===== src/rtl/res_packer.sv =====
// rtl/res_packer.sv - scale, saturate and pack core results into buffered wide words
//
// Purpose: normalises each RES_W-bit result from core to an 8-bit pixel
// (right shift by SHIFT, saturate at 0xFF) and packs PACK pixels per output
// word. Completed words go through a FIFO_DEPTH-entry show-ahead FIFO with a
// valid/ready drain. core cannot be stalled, so a word completed while the
// FIFO is full (and not popping) is dropped and o_overflow is set (sticky).
//
// Optional feature: define RES_PACKER_ROUND_EN to round half up before the
// shift instead of truncating.
//
// Ports:
//   i_clk, i_rst_n   clock, asynchronous active-low reset
//   i_res, i_valid   result stream from core
//   i_last           end of row, qualified by i_valid
//   o_data, o_keep   packed pixels (lane 0 in [7:0]) and lane-valid mask
//   o_last           word holds the row's last pixel
//   o_valid, i_ready FIFO head handshake
//   o_overflow       sticky: a completed word was dropped
module res_packer #(
  parameter int RES_W      = 18,
  parameter int SHIFT      = 4,
  parameter int PACK       = 8,
  parameter int FIFO_DEPTH = 4
) (
  input  logic                i_clk,
  input  logic                i_rst_n,
  input  logic [RES_W-1:0]    i_res,
  input  logic                i_valid,
  input  logic                i_last,
  output logic [PACK*8-1:0]   o_data,
  output logic [PACK-1:0]     o_keep,
  output logic                o_last,
  output logic                o_valid,
  input  logic                i_ready,
  output logic                o_overflow
);

  localparam int CNT_W = $clog2(PACK);
  localparam int AW    = $clog2(FIFO_DEPTH);

  // Stage 1: scale and saturate
  logic [RES_W:0] sum;
  logic [RES_W:0] scaled;
  logic [7:0]     sat_byte;

`ifdef RES_PACKER_ROUND_EN
  // (2**SHIFT)/2 is half an LSB of the result, and 0 when SHIFT is 0
  localparam logic [RES_W:0] RND = (RES_W+1)'((2**SHIFT) / 2);
  assign sum = {1'b0, i_res} + RND;
`else
  assign sum = {1'b0, i_res};
`endif

  assign scaled   = sum >> SHIFT;
  assign sat_byte = (|scaled[RES_W:8]) ? 8'hFF : scaled[7:0];

  logic       s1_valid;
  logic       s1_last;
  logic [7:0] s1_byte;

  always_ff @(posedge i_clk or negedge i_rst_n) begin
    if (!i_rst_n) begin
      s1_valid <= 1'b0;
      s1_last  <= 1'b0;
      s1_byte  <= 8'h00;
    end else begin
      s1_valid <= i_valid;
      s1_last  <= i_valid & i_last;
      if (i_valid) s1_byte <= sat_byte;
    end
  end

  // Stage 2: pack
  logic [PACK*8-1:0] pack_data;
  logic [PACK-1:0]   pack_keep;
  logic [CNT_W-1:0]  cnt;
  logic [PACK*8-1:0] word_next;
  logic [PACK-1:0]   keep_next;
  logic              push;

  always_comb begin
    word_next = pack_data;
    keep_next = pack_keep;
    word_next[8*int'(cnt) +: 8] = s1_byte;
    keep_next[cnt]              = 1'b1;
    push = s1_valid && ((cnt == CNT_W'(PACK-1)) || s1_last);
  end

  always_ff @(posedge i_clk or negedge i_rst_n) begin
    if (!i_rst_n) begin
      pack_data <= '0;
      pack_keep <= '0;
      cnt       <= '0;
    end else if (s1_valid) begin
      if (push) begin
        // completed word leaves for the FIFO (or is dropped); restart at lane 0
        pack_data <= '0;
        pack_keep <= '0;
        cnt       <= '0;
      end else begin
        pack_data <= word_next;
        pack_keep <= keep_next;
        cnt       <= cnt + 1'b1;
      end
    end
  end

  // Output FIFO (show-ahead)
  logic [PACK*8-1:0] mem_data [FIFO_DEPTH];
  logic [PACK-1:0]   mem_keep [FIFO_DEPTH];
  logic              mem_last [FIFO_DEPTH];
  logic [AW-1:0]     wr_ptr;
  logic [AW-1:0]     rd_ptr;
  logic [AW:0]       count;
  logic              full;
  logic              pop;
  logic              wr_en;
  logic [PACK*8-1:0] hold_data;
  logic [PACK-1:0]   hold_keep;
  logic              hold_last;

  assign full    = (count == (AW+1)'(FIFO_DEPTH));
  assign o_valid = (count != '0);
  assign pop     = o_valid && i_ready;
  // a pop frees the head slot at the same edge, so full+push+pop still stores
  assign wr_en   = push && (!full || pop);

  always_ff @(posedge i_clk) begin
    if (wr_en) begin
      mem_data[wr_ptr] <= word_next;
      mem_keep[wr_ptr] <= keep_next;
      mem_last[wr_ptr] <= s1_last;
    end
  end

  always_ff @(posedge i_clk or negedge i_rst_n) begin
    if (!i_rst_n) begin
      wr_ptr     <= '0;
      rd_ptr     <= '0;
      count      <= '0;
      o_overflow <= 1'b0;
      hold_data  <= '0;
      hold_keep  <= '0;
      hold_last  <= 1'b0;
    end else begin
      if (wr_en) wr_ptr <= wr_ptr + 1'b1;
      if (pop) begin
        rd_ptr    <= rd_ptr + 1'b1;
        hold_data <= mem_data[rd_ptr];
        hold_keep <= mem_keep[rd_ptr];
        hold_last <= mem_last[rd_ptr];
      end
      case ({wr_en, pop})
        2'b10:   count <= count + 1'b1;
        2'b01:   count <= count - 1'b1;
        default: count <= count;
      endcase
      if (push && full && !pop) o_overflow <= 1'b1;
    end
  end

  // When empty the outputs keep showing the last word handed out
  assign o_data = o_valid ? mem_data[rd_ptr] : hold_data;
  assign o_keep = o_valid ? mem_keep[rd_ptr] : hold_keep;
  assign o_last = o_valid ? mem_last[rd_ptr] : hold_last;

endmodule


===== config.mk =====
export PLATFORM = ihp-sg13g2
export DESIGN_NAME = res_packer
export DESIGN_NICKNAME = d
export VERILOG_FILES = /design/src/rtl/res_packer.sv
export SDC_FILE = /design/constraint.sdc
export NUM_CORES = 1
export LEC_CHECK = 0
export BUFFER_PORTS_ARGS = -buffer_cell sg13g2_buf_4
export CORE_MARGIN = 20
export CORE_UTILIZATION = 60
export CTS_BUF_LIST = sg13g2_buf_8
export DETAILED_ROUTE_END_ITERATION = 16
export PLACE_DENSITY_LB_ADDON = 0.2
export SETUP_SLACK_MARGIN = 0.02
export SLEW_MARGIN = 30
export SYNTH_ARGS = -nofsm -noshare
export SYNTH_HDL_FRONTEND = slang
export SYNTH_SLANG_ARGS = --single-unit
export TNS_END_PERCENT = 50

===== constraint.sdc =====
create_clock -name i_clk -period 2 [get_ports i_clk]
set_input_delay 0.2 -clock i_clk [delete_from_list [all_inputs] [get_ports i_clk]]
set_output_delay 0.2 -clock i_clk [all_outputs]
set_load 0.05 [all_outputs]

==> results of run 1 <==
==> cells by family (layout without fill, tap and decap cells) <==
kind of cell / Yosys count / after routing / share of synthesized area, %
XOR/XNOR: 6 / 6 / 0.219
AO/OA/AOI/OAI: 427 / 427 / 11.2
buffers and inverters: 181 / 447 / 8.14
multiplexers: 255 / 255 / 15.3
AND/OR/NAND/NOR: 446 / 446 / 8.63
other: 1 / 292 / 0.0183
flip-flops: 458 / 458 / 56.5
==> final cells by class <==
cell class                 count  area (um^2)
sequential                   458        22400
fill                        2922        20900
multi-input combinational   1134        14100
timing repair buffer         351         3560
tie                          292         2120
clock buffer                  81         1910
inverter                      14         78.0
clock inverter                 1         18.1
==> sequential cells by signal, summed over array words and instances (netlist names) <==
signal,count
count,3
pack_keep,8
cnt,3
s1_byte,8
mem_data,256
mem_last,4
s1_valid,1
wr_ptr,2
rd_ptr,2
s1_last,1
hold_data,64
mem_keep,32
o_overflow,1
hold_last,1
hold_keep,8
pack_data,64
==> cell usage in the layout (no fill, tap or decap), types with 27 or more instances in the layout <==
master,count
nor2_1,286
mux4_1,73
buf_8,95
dfrbpq_1,458
a21oi_2,98
tiehi,292
o21ai_1,91
nand2_1,81
buf_2,27
a21oi_1,223
buf_1,209
buf_4,101
mux2_1,182
==> per-stage QoR <==
stage / worst slack [ns] / cells
global route: 0.0109 / 2331
floorplan: 0.744 / 2065
CTS: 0.0500 / 2331
finish: 0.101 / 2331
global placement: 0.377 / 2249
detailed placement: 0.352 / 2249
==> critical path: stages (launching register included) <==
cell and delay [ns]:
dfrbpq_1 0.33, buf_8 0.18, buf_1 0.22, mux4_1 0.32, mux2_1 0.17, buf_4 0.13
==> final timing paths <==
kind,start,slack (ns),to
min in group asynchronous,i_rst_n,0.07,hold_data[60]
max in group asynchronous,i_rst_n,1.17,hold_data[21]
setup reg to reg,cnt[2],0.32,mem_data[3][11]
hold reg to reg,pack_data[57],0.27,pack_data[57]
hold / removal,i_last,0.06,s1_last
setup / recovery,rd_ptr[0],0.10,o_keep[4]
==> timing repair <==
item	4_1_cts	5_1_grt
setup endpoints to repair	1	36
pin swaps	0	0
resized for setup	1	1
==> per-layer routing <==
metal	wire length [um]	vias up	global-route usage, %
Metal1	-	7454	-
Metal2	35200	6701	24.1
Metal3	29100	167	15.5
Metal4	1160	0	0.0964
Metal5	0	-	0
==> where the power goes <==
group	internal [W]	switching [W]	total, W
logic	0.00582	0.00649	0.0123
registers	0.0170	0.00125	0.0182
clock network	0.00299	0.00229	0.00528
total	0.0258	0.0100	0.0358
==> results.md, run 1 <==
* Antenna cells at 0
* Worst-Margin Slew at 0.399 ns
* RSZ-0062 raised after global routing: true
* Via/cell ratio at between 6 and 7
* Status: finished, violations left
* Fin Setup TNS at 0 ns
* Post-CTS Setup Repair Bufs at 0
* Die width at 297 um
* WHS Path Cells at 2
* Fmax achieved at 527 MHz
* Post-DP HPWL at 49000 um
* Routed WL at approximately 65000 um
* Yosys top cell by area: dfrbpq_1
* Top cells by area, synth: dfrbpq_1 (56%), mux2_1 (8.3%), mux4_1 (7.0%), nor2_1 (5.2%), a21oi_1 (5.1%)
* Htree depth at 4
* Failing checks: max-fanout violations
* Rows at 67
* Clock Latency Late Sink at 0.34 ns
* Area of the die at 88400 um^2
* Worst hold path class: in2reg
* Final Hold Viols at 0
* Top cell type's share of synthesized area at 56.5%
* P&R area growth vs syn at 11.2%
* Initial antenna violation count at 0
* Worst EP arrival at 1.70 ns
* Tap cell count at 0
* Max FO, Critical Path at 8
* Final setup violation count at 0
* Initial DRC Count at 658
* Kind of critical path: reg2out
* Cell Area, Placed at 42200 um^2
* Hold_ws at 0.0590 ns
* Startpoint types: flip-flop
* Post-Syn Instances at 1774
* Max-fanout violation count at 1
* Post-CTS Hold Buffers at 0
* Clk buf depth at 3
* Share of layout cells above drive strength 1 at 13.9%
* Worst Path Required at 1.80 ns
* Clock Skews at 0.0115 ns
* Pwr dens at 811 nW/um^2
* PortBufs at 93
* Fin area at around 44000 um^2
* DRC Markers at 0
* DR vias at 14300
* Final Max Tran Viols at 0
* Routability congestion estimate at between 0.4 and 0.5
* Synth Register Bits at 458
* Crit. End Element: output port
* MaxCap Viol Count at 0
* Post-synth top flop: dfrbpq_1
* Most common cell in the netlist: dfrbpq_1
* Core region area at 65000 um^2
* Relative slew slack at 84.1%
* First-pass GRT wire length at 104000 um
* Sequential share of the synthesized area at 56.5%
* Reg2reg path depth at 7
* Layout Nets at between 2000 and 2500
* Drt wl/cell at 28.1 um
* Die height at 297 um
* Gr ovfl total at 0
* Final Cycle Share at roughly 95%
* Tmin final at 1.90 ns
* Largest net degree at the start of global routing at 17
* Leak pwr at 1600 nW
* Clk slew on worst S/H paths at 0.03 ns
* TritonRoute pass-1 iters at 5
* TritonCTS Sinks at 458
* Vias in the first global route at 15100
* Syn_area_per_cell at around 22 um^2
* Post-synth top cells: dfrbpq_1 (458), nor2_1 (286), a21oi_1 (223), mux2_1 (182), a21oi_2 (98)
* Routed Antenna Nets at 0
* Clk root buf: buf_8
* Layout Utilization at 67.9%
* Initial Util at between 60% and 70%
* Pwr Total at 0.0358 W
* Yosys cell types at 32
* Mapped Area at 39700 um^2
* Cts bufs inserted at 75
* Num ports at 98
* Total GRT Usage at 9.70%
* CTS tree: built
* VDD IR max at 39000 uV
* Yosys Warn Count at 1
Note: power is estimated with default switching activity, not from simulation.
==> run 2: changes to the inputs <==
HOLD_SLACK_MARGIN = 0.15   (was default)
==> results.md, run 2 (synthesized netlist as in run 1, its figures left out) <==
* Worst EP arrival at approximately 1.7 ns
* P&R area growth vs syn at 11.7%
* Die height at 297 um
* Area of the die at between 80000 and 90000 um^2
* Htree depth at 4
* Clk root buf: buf_8
* Tap cell count at 0
* Initial antenna violation count at 0
* Biggest regs: mem_data (256), hold_data (64), pack_data (64)
* DRC Markers at 0
* Max-fanout violation count at 1
* Final WS setup at 0.118 ns
* Biggest register: mem_data
* Clk slew on worst S/H paths at 0.03 ns
* Gr ovfl total at 0
* Worst hold path class: reg2reg
* Worst path top cell family by delay: multiplexers
* Cts bufs inserted at 75
* Tmin final at 1.88 ns
* Final Max Tran Viols at 0
* Max FO, Critical Path at 7
* Failing checks: max-fanout violations
* Dpl cells at 2249
* Via/cell ratio at 6.15
* Commonest non-fill, non-tap cell in the layout: dfrbpq_1
* PortBufs at 93
* Core region area at 65000 um^2
* CP cell instances: buf_1 > mux4_1 > mux2_1 > buf_4
* Num ports at 98
* Total GRT Usage at 9.75%
* RSZ-0062 raised after global routing: true
* Clk buf depth at 3
* Non-Filler Instances at 2343
* DR vias at 14400
* MaxCap Viol Count at 0
* CP Buf/Inv Count at 2
* Antenna cells at 0
* Leak pwr at 1600 nW
* Rows at between 60 and 70
* Clock Skews at 0.0123 ns
* Kind of critical path: reg2out
* Fmax achieved at 531 MHz
* Share of layout cells above drive strength 1 at 13.9%
* Initial Util at 61.1%
* Largest register FFs at 256
* Worst-Margin Slew at 0.399 ns
* Layout Utilization at 68.2%
* CTS tree: built
* Layout Nets at 2361
* Die width at between 200 and 300 um
* Critical path's slowest cell: buf_1
* Routability congestion estimate at 0.489
* Pwr dens at 808 nW/um^2
* Vias in the first global route at 15200
* Relative slew slack at 84.1%
* Routed Antenna Nets at 0
* Crit. End Element: output port
* Status: finished, violations left
* Setup WS pre-CTS at 0.352 ns
* TritonCTS Sinks at 458
* Final Cycle Share at around 94%
* Commonest cells after routing, fill and taps aside: dfrbpq_1 (458), tiehi (292), nor2_1 (286)
* VDD IR max at 39200 uV
* Startpoint types: flip-flop
* Drt wl/cell at about 28 um
* Final Hold Viols at 0
* Fin Setup TNS at 0 ns
* Fin area at 44400 um^2
* Post-DP HPWL at 49000 um
* Cell Area, Placed at 42200 um^2
* Worst stage delay on the critical path at ~0.38 ns
* Worst Path Required at 1.80 ns
* First-pass GRT wire length at 104000 um
* Routed WL at 65900 um
* Initial DRC Count at about 650
* Final setup violation count at 0
* Largest net degree at the start of global routing at 17
* TritonRoute pass-1 iters at 4
* Clock Latency Late Sink at about 0.34 ns
run 2: changes by cell type in the layout (fill, tap and decap cells not counted), sizes merged:
cell,change
dlygate4sd3,+12
run 2: area by class of cell:
class                   count  area, um^2
repair buffers            363        3750
clock buffers              81        1910
fillers                  2900       20700
clock inverters             1        18.1
tie cells                 292        2120
flip-flops and latches    458       22400
multi-input cells        1134       14100
inverters                  14        78.0
run 2: path summary, 6_finish.rpt:
kind	end	start	cells after the start	slack (ns)
setup / recovery	o_data[16]	rd_ptr[0]	4	0.12
hold / removal	pack_data[57]	pack_data[57]	1	0.27
setup reg to reg	mem_data[3][11]	cnt[2]	7	0.31
hold reg to reg	pack_data[57]	pack_data[57]	1	0.27
max in group asynchronous	hold_data[21]	i_rst_n	5	0.78
min in group asynchronous	hold_data[60]	i_rst_n	2	0.45
run 2: layer usage:
layer	up-vias	track usage [%]	wire length, um
Metal5	-	0	3
Metal4	2	0.0964	985
Metal3	158	15.5	29100
Metal2	6762	24.3	35800
Metal1	7476	-	-
run 2: where the power goes:
part           internal [W]  switching [W]
logic               0.00583        0.00650
registers            0.0170        0.00125
clock network       0.00299        0.00230
run 2: through the flow:
stage / hold slack, ns / total power, W
global route: 0.283 / 0.0374
finish: 0.272 / 0.0359
global placement: 0.264 / 0.0304
floorplan: 0.232 / 0.0272
detailed placement: 0.266 / 0.0307
CTS: 0.276 / 0.0360
run 2: timing repair:
action | in CTS | in global routing
hold buffers | 12 | 0
hold endpoints to repair | 13 | 0
resized for setup | 1 | 1
endpoints found under the setup margin | 1 | 37
setup buffers | 0 | 0
run 2: worst reg2reg max path, delay by kind of cell (launching register included):
family / cells / stage delay (ns)
buffers and inverters: 3 / 0.55
and+or+nand+nor: 2 / 0.39
AOI/OAI and AO/OA: 2 / 0.37
DFF: 1 / 0.24
==> run 3: changes to the inputs <==
--- a/config.mk
+++ b/config.mk
@@ -14,4 +14,5 @@
 export PLACE_DENSITY_LB_ADDON = 0.2
 export SETUP_SLACK_MARGIN = 0.02
+export SKIP_LAST_GASP = 1
 export SLEW_MARGIN = 30
 export SYNTH_ARGS = -nofsm -noshare
==> constraint.sdc (replaced) <==
create_clock -name i_clk -period 2 [get_ports i_clk]
set_input_delay 0 -clock i_clk [delete_from_list [all_inputs] [get_ports i_clk]]
set_output_delay 0 -clock i_clk [all_outputs]
set_load 0.05 [all_outputs]
==> results.md, run 3 (synthesized netlist as in run 1, its figures left out) <==
* R2R Setup Slk at 0.22 ns
* Fmax achieved at about 560 MHz
* Worst EP arrival at 1.98 ns
* Status: finished, violations left
* Worst stage delay on the critical path at 0.34 ns
* Gr ovfl total at 0
* Vias in the first global route at 15300
* Leak pwr at 1610 nW
* Clock Latency Late Sink at 0.33 ns
* Core region area at 65000 um^2
* Worst hold path class: reg2reg
* Crit. End Element: flip-flop
* Initial antenna violation count at 0
* DRC Markers at 0
* TritonRoute pass-1 iters at 4
* Max FO, Critical Path at 8
* First-pass GRT wire length at 105000 um
* Layout Nets at between 2000 and 2500
* Commonest cells after routing, fill and taps aside: dfrbpq_1 (458), tiehi (292), nor2_1 (286)
* Via/cell ratio at 6.14
* Routed Antenna Nets at 0
* Final Max Tran Viols at 0
* Fin area at 44300 um^2
* Critical path startpoint: s1_valid
* Initial DRC Count at 704
* Reg-to-Reg Start: s1_valid
* Worst-Margin Slew at 0.444 ns
* DR vias at between 10000 and 15000
* Worst path top cell family by delay: buffers and inverters
* Startpoint types: flip-flop
* Pwr dens at 808 nW/um^2
* CTS tree: built
* Share of layout cells above drive strength 1 at 13.8%
* Critical path's slowest cell: a221oi_1
* Routability congestion estimate at 0.490
* Die width at 297 um
* P&R area growth vs syn at 11.4%
* Tmin final at about 1.8 ns
* Fin Setup TNS at 0 ns
* Clk root buf: buf_8
* Die height at 297 um
* Reg2reg path depth at 7
* Biggest regs: mem_data (256), hold_data (64), pack_data (64)
* Post-DP HPWL at 49200 um
* CP cell instances: nand4_1 > a221oi_1 > buf_4 > buf_2 > buf_1 > nor2_1 > a21oi_2
* Clock Skews at 0.0118 ns
* RSZ-0062 raised after global routing: false
* Worst Path Required at 2.21 ns
* TritonCTS Sinks at between 400 and 500
* Routed WL at 66000 um
* Final Hold Viols at 0
* Drt wl/cell at 28.2 um
* Num ports at 98
* Clk buf depth at 3
* Tap cell count at 0
* VDD IR max at 8130 uV
* CP Buf/Inv Count at 3
* Initial Util at 61.1%
* Relative slew slack at approximately 80%
* Area of the die at about 90000 um^2
* MaxCap Viol Count at 0
* Failing checks: max-fanout violations
* Rows at 67
* Clk slew on worst S/H paths at 0.03 ns
* Largest net degree at the start of global routing at 17
* Commonest non-fill, non-tap cell in the layout: dfrbpq_1
* Final Cycle Share at 88.9%
* Crit path depth at 7
* Antenna cells at 0
* PortBufs at 93
* Htree depth at 4
* Kind of critical path: reg2reg
* Cts bufs inserted at 75
* Total GRT Usage at approximately a tenth
* Max-fanout violation count at 1
* Crit path capture: mem_data[1][23]
* Final setup violation count at 0
* Cell Area, Placed at 42000 um^2
* Crit Reg-Reg Endpoint: mem_data[1][23]
* Fillcell total at about 2900
* Biggest register: mem_data
* Largest register FFs at between 200 and 300
run 3: cell count changes in the layout (fill, tap and decap cells not counted):
cell and delta:
inv_8 -1, buf_1 -12, buf_8 -8, inv_2 -1
inv_1 +2, inv_4 +1, dlygate4sd3_1 +8, buf_2 +9
buf_4 -2
run 3: how the worst min path moves through the flow:
stage	from	end	slack, ns	depth (start not counted)
after CTS	pack_data[62]	pack_data[62]	0.28	1
after global placement	i_last	s1_last	0.20	2
after global routing	pack_data[60]	pack_data[60]	0.28	1
after floorplan	i_valid	s1_valid	0.03	0
final	pack_data[63]	pack_data[63]	0.27	1
after detailed placement	i_last	s1_last	0.19	2
run 3: area by class of cell:
class | count | area (um^2) | area share (%)
clock inverters | 2 | 16.3 | 0.0369
flip-flops and latches | 458 | 22400 | 50.7
clock buffers | 81 | 1910 | 4.31
tie cells | 292 | 2120 | 4.79
inverters | 14 | 76.2 | 0.172
repair buffers | 358 | 3660 | 8.27
multi-input cells | 1134 | 14100 | 31.7
run 3: per-layer routing:
layer   track usage, %  wire [um]  share of wire, %
Metal2            24.7      35900                54
Metal3            15.3      28700                43
Metal4          0.0723       1450               2.2
Metal5               0          0                 0
run 3: through the flow:
stage               power, W  utilization [%]  hold WS, ns  setup slack, ns  std cells
floorplan             0.0272                -       0.0322            0.822       2065
global placement      0.0303             64.6        0.201            0.292       2236
detailed placement    0.0307             64.6        0.189            0.251       2236
CTS                   0.0360             68.1        0.276            0.237       2339
global route          0.0374             68.1        0.282           0.0855       2339
finish                0.0358             68.1        0.272            0.222       2339
run 3: repair_timing:
action	CTS	global route
resized for setup	0	0
hold endpoints to repair	34	0
hold buffers	20	0
setup buffers	0	0
run 3: power by group:
part	internal [W]	switching [W]	total, W
Sequential	0.0170	0.00123	0.0182
Combinational	0.00577	0.00651	0.0123
Clock	0.00298	0.00230	0.00528
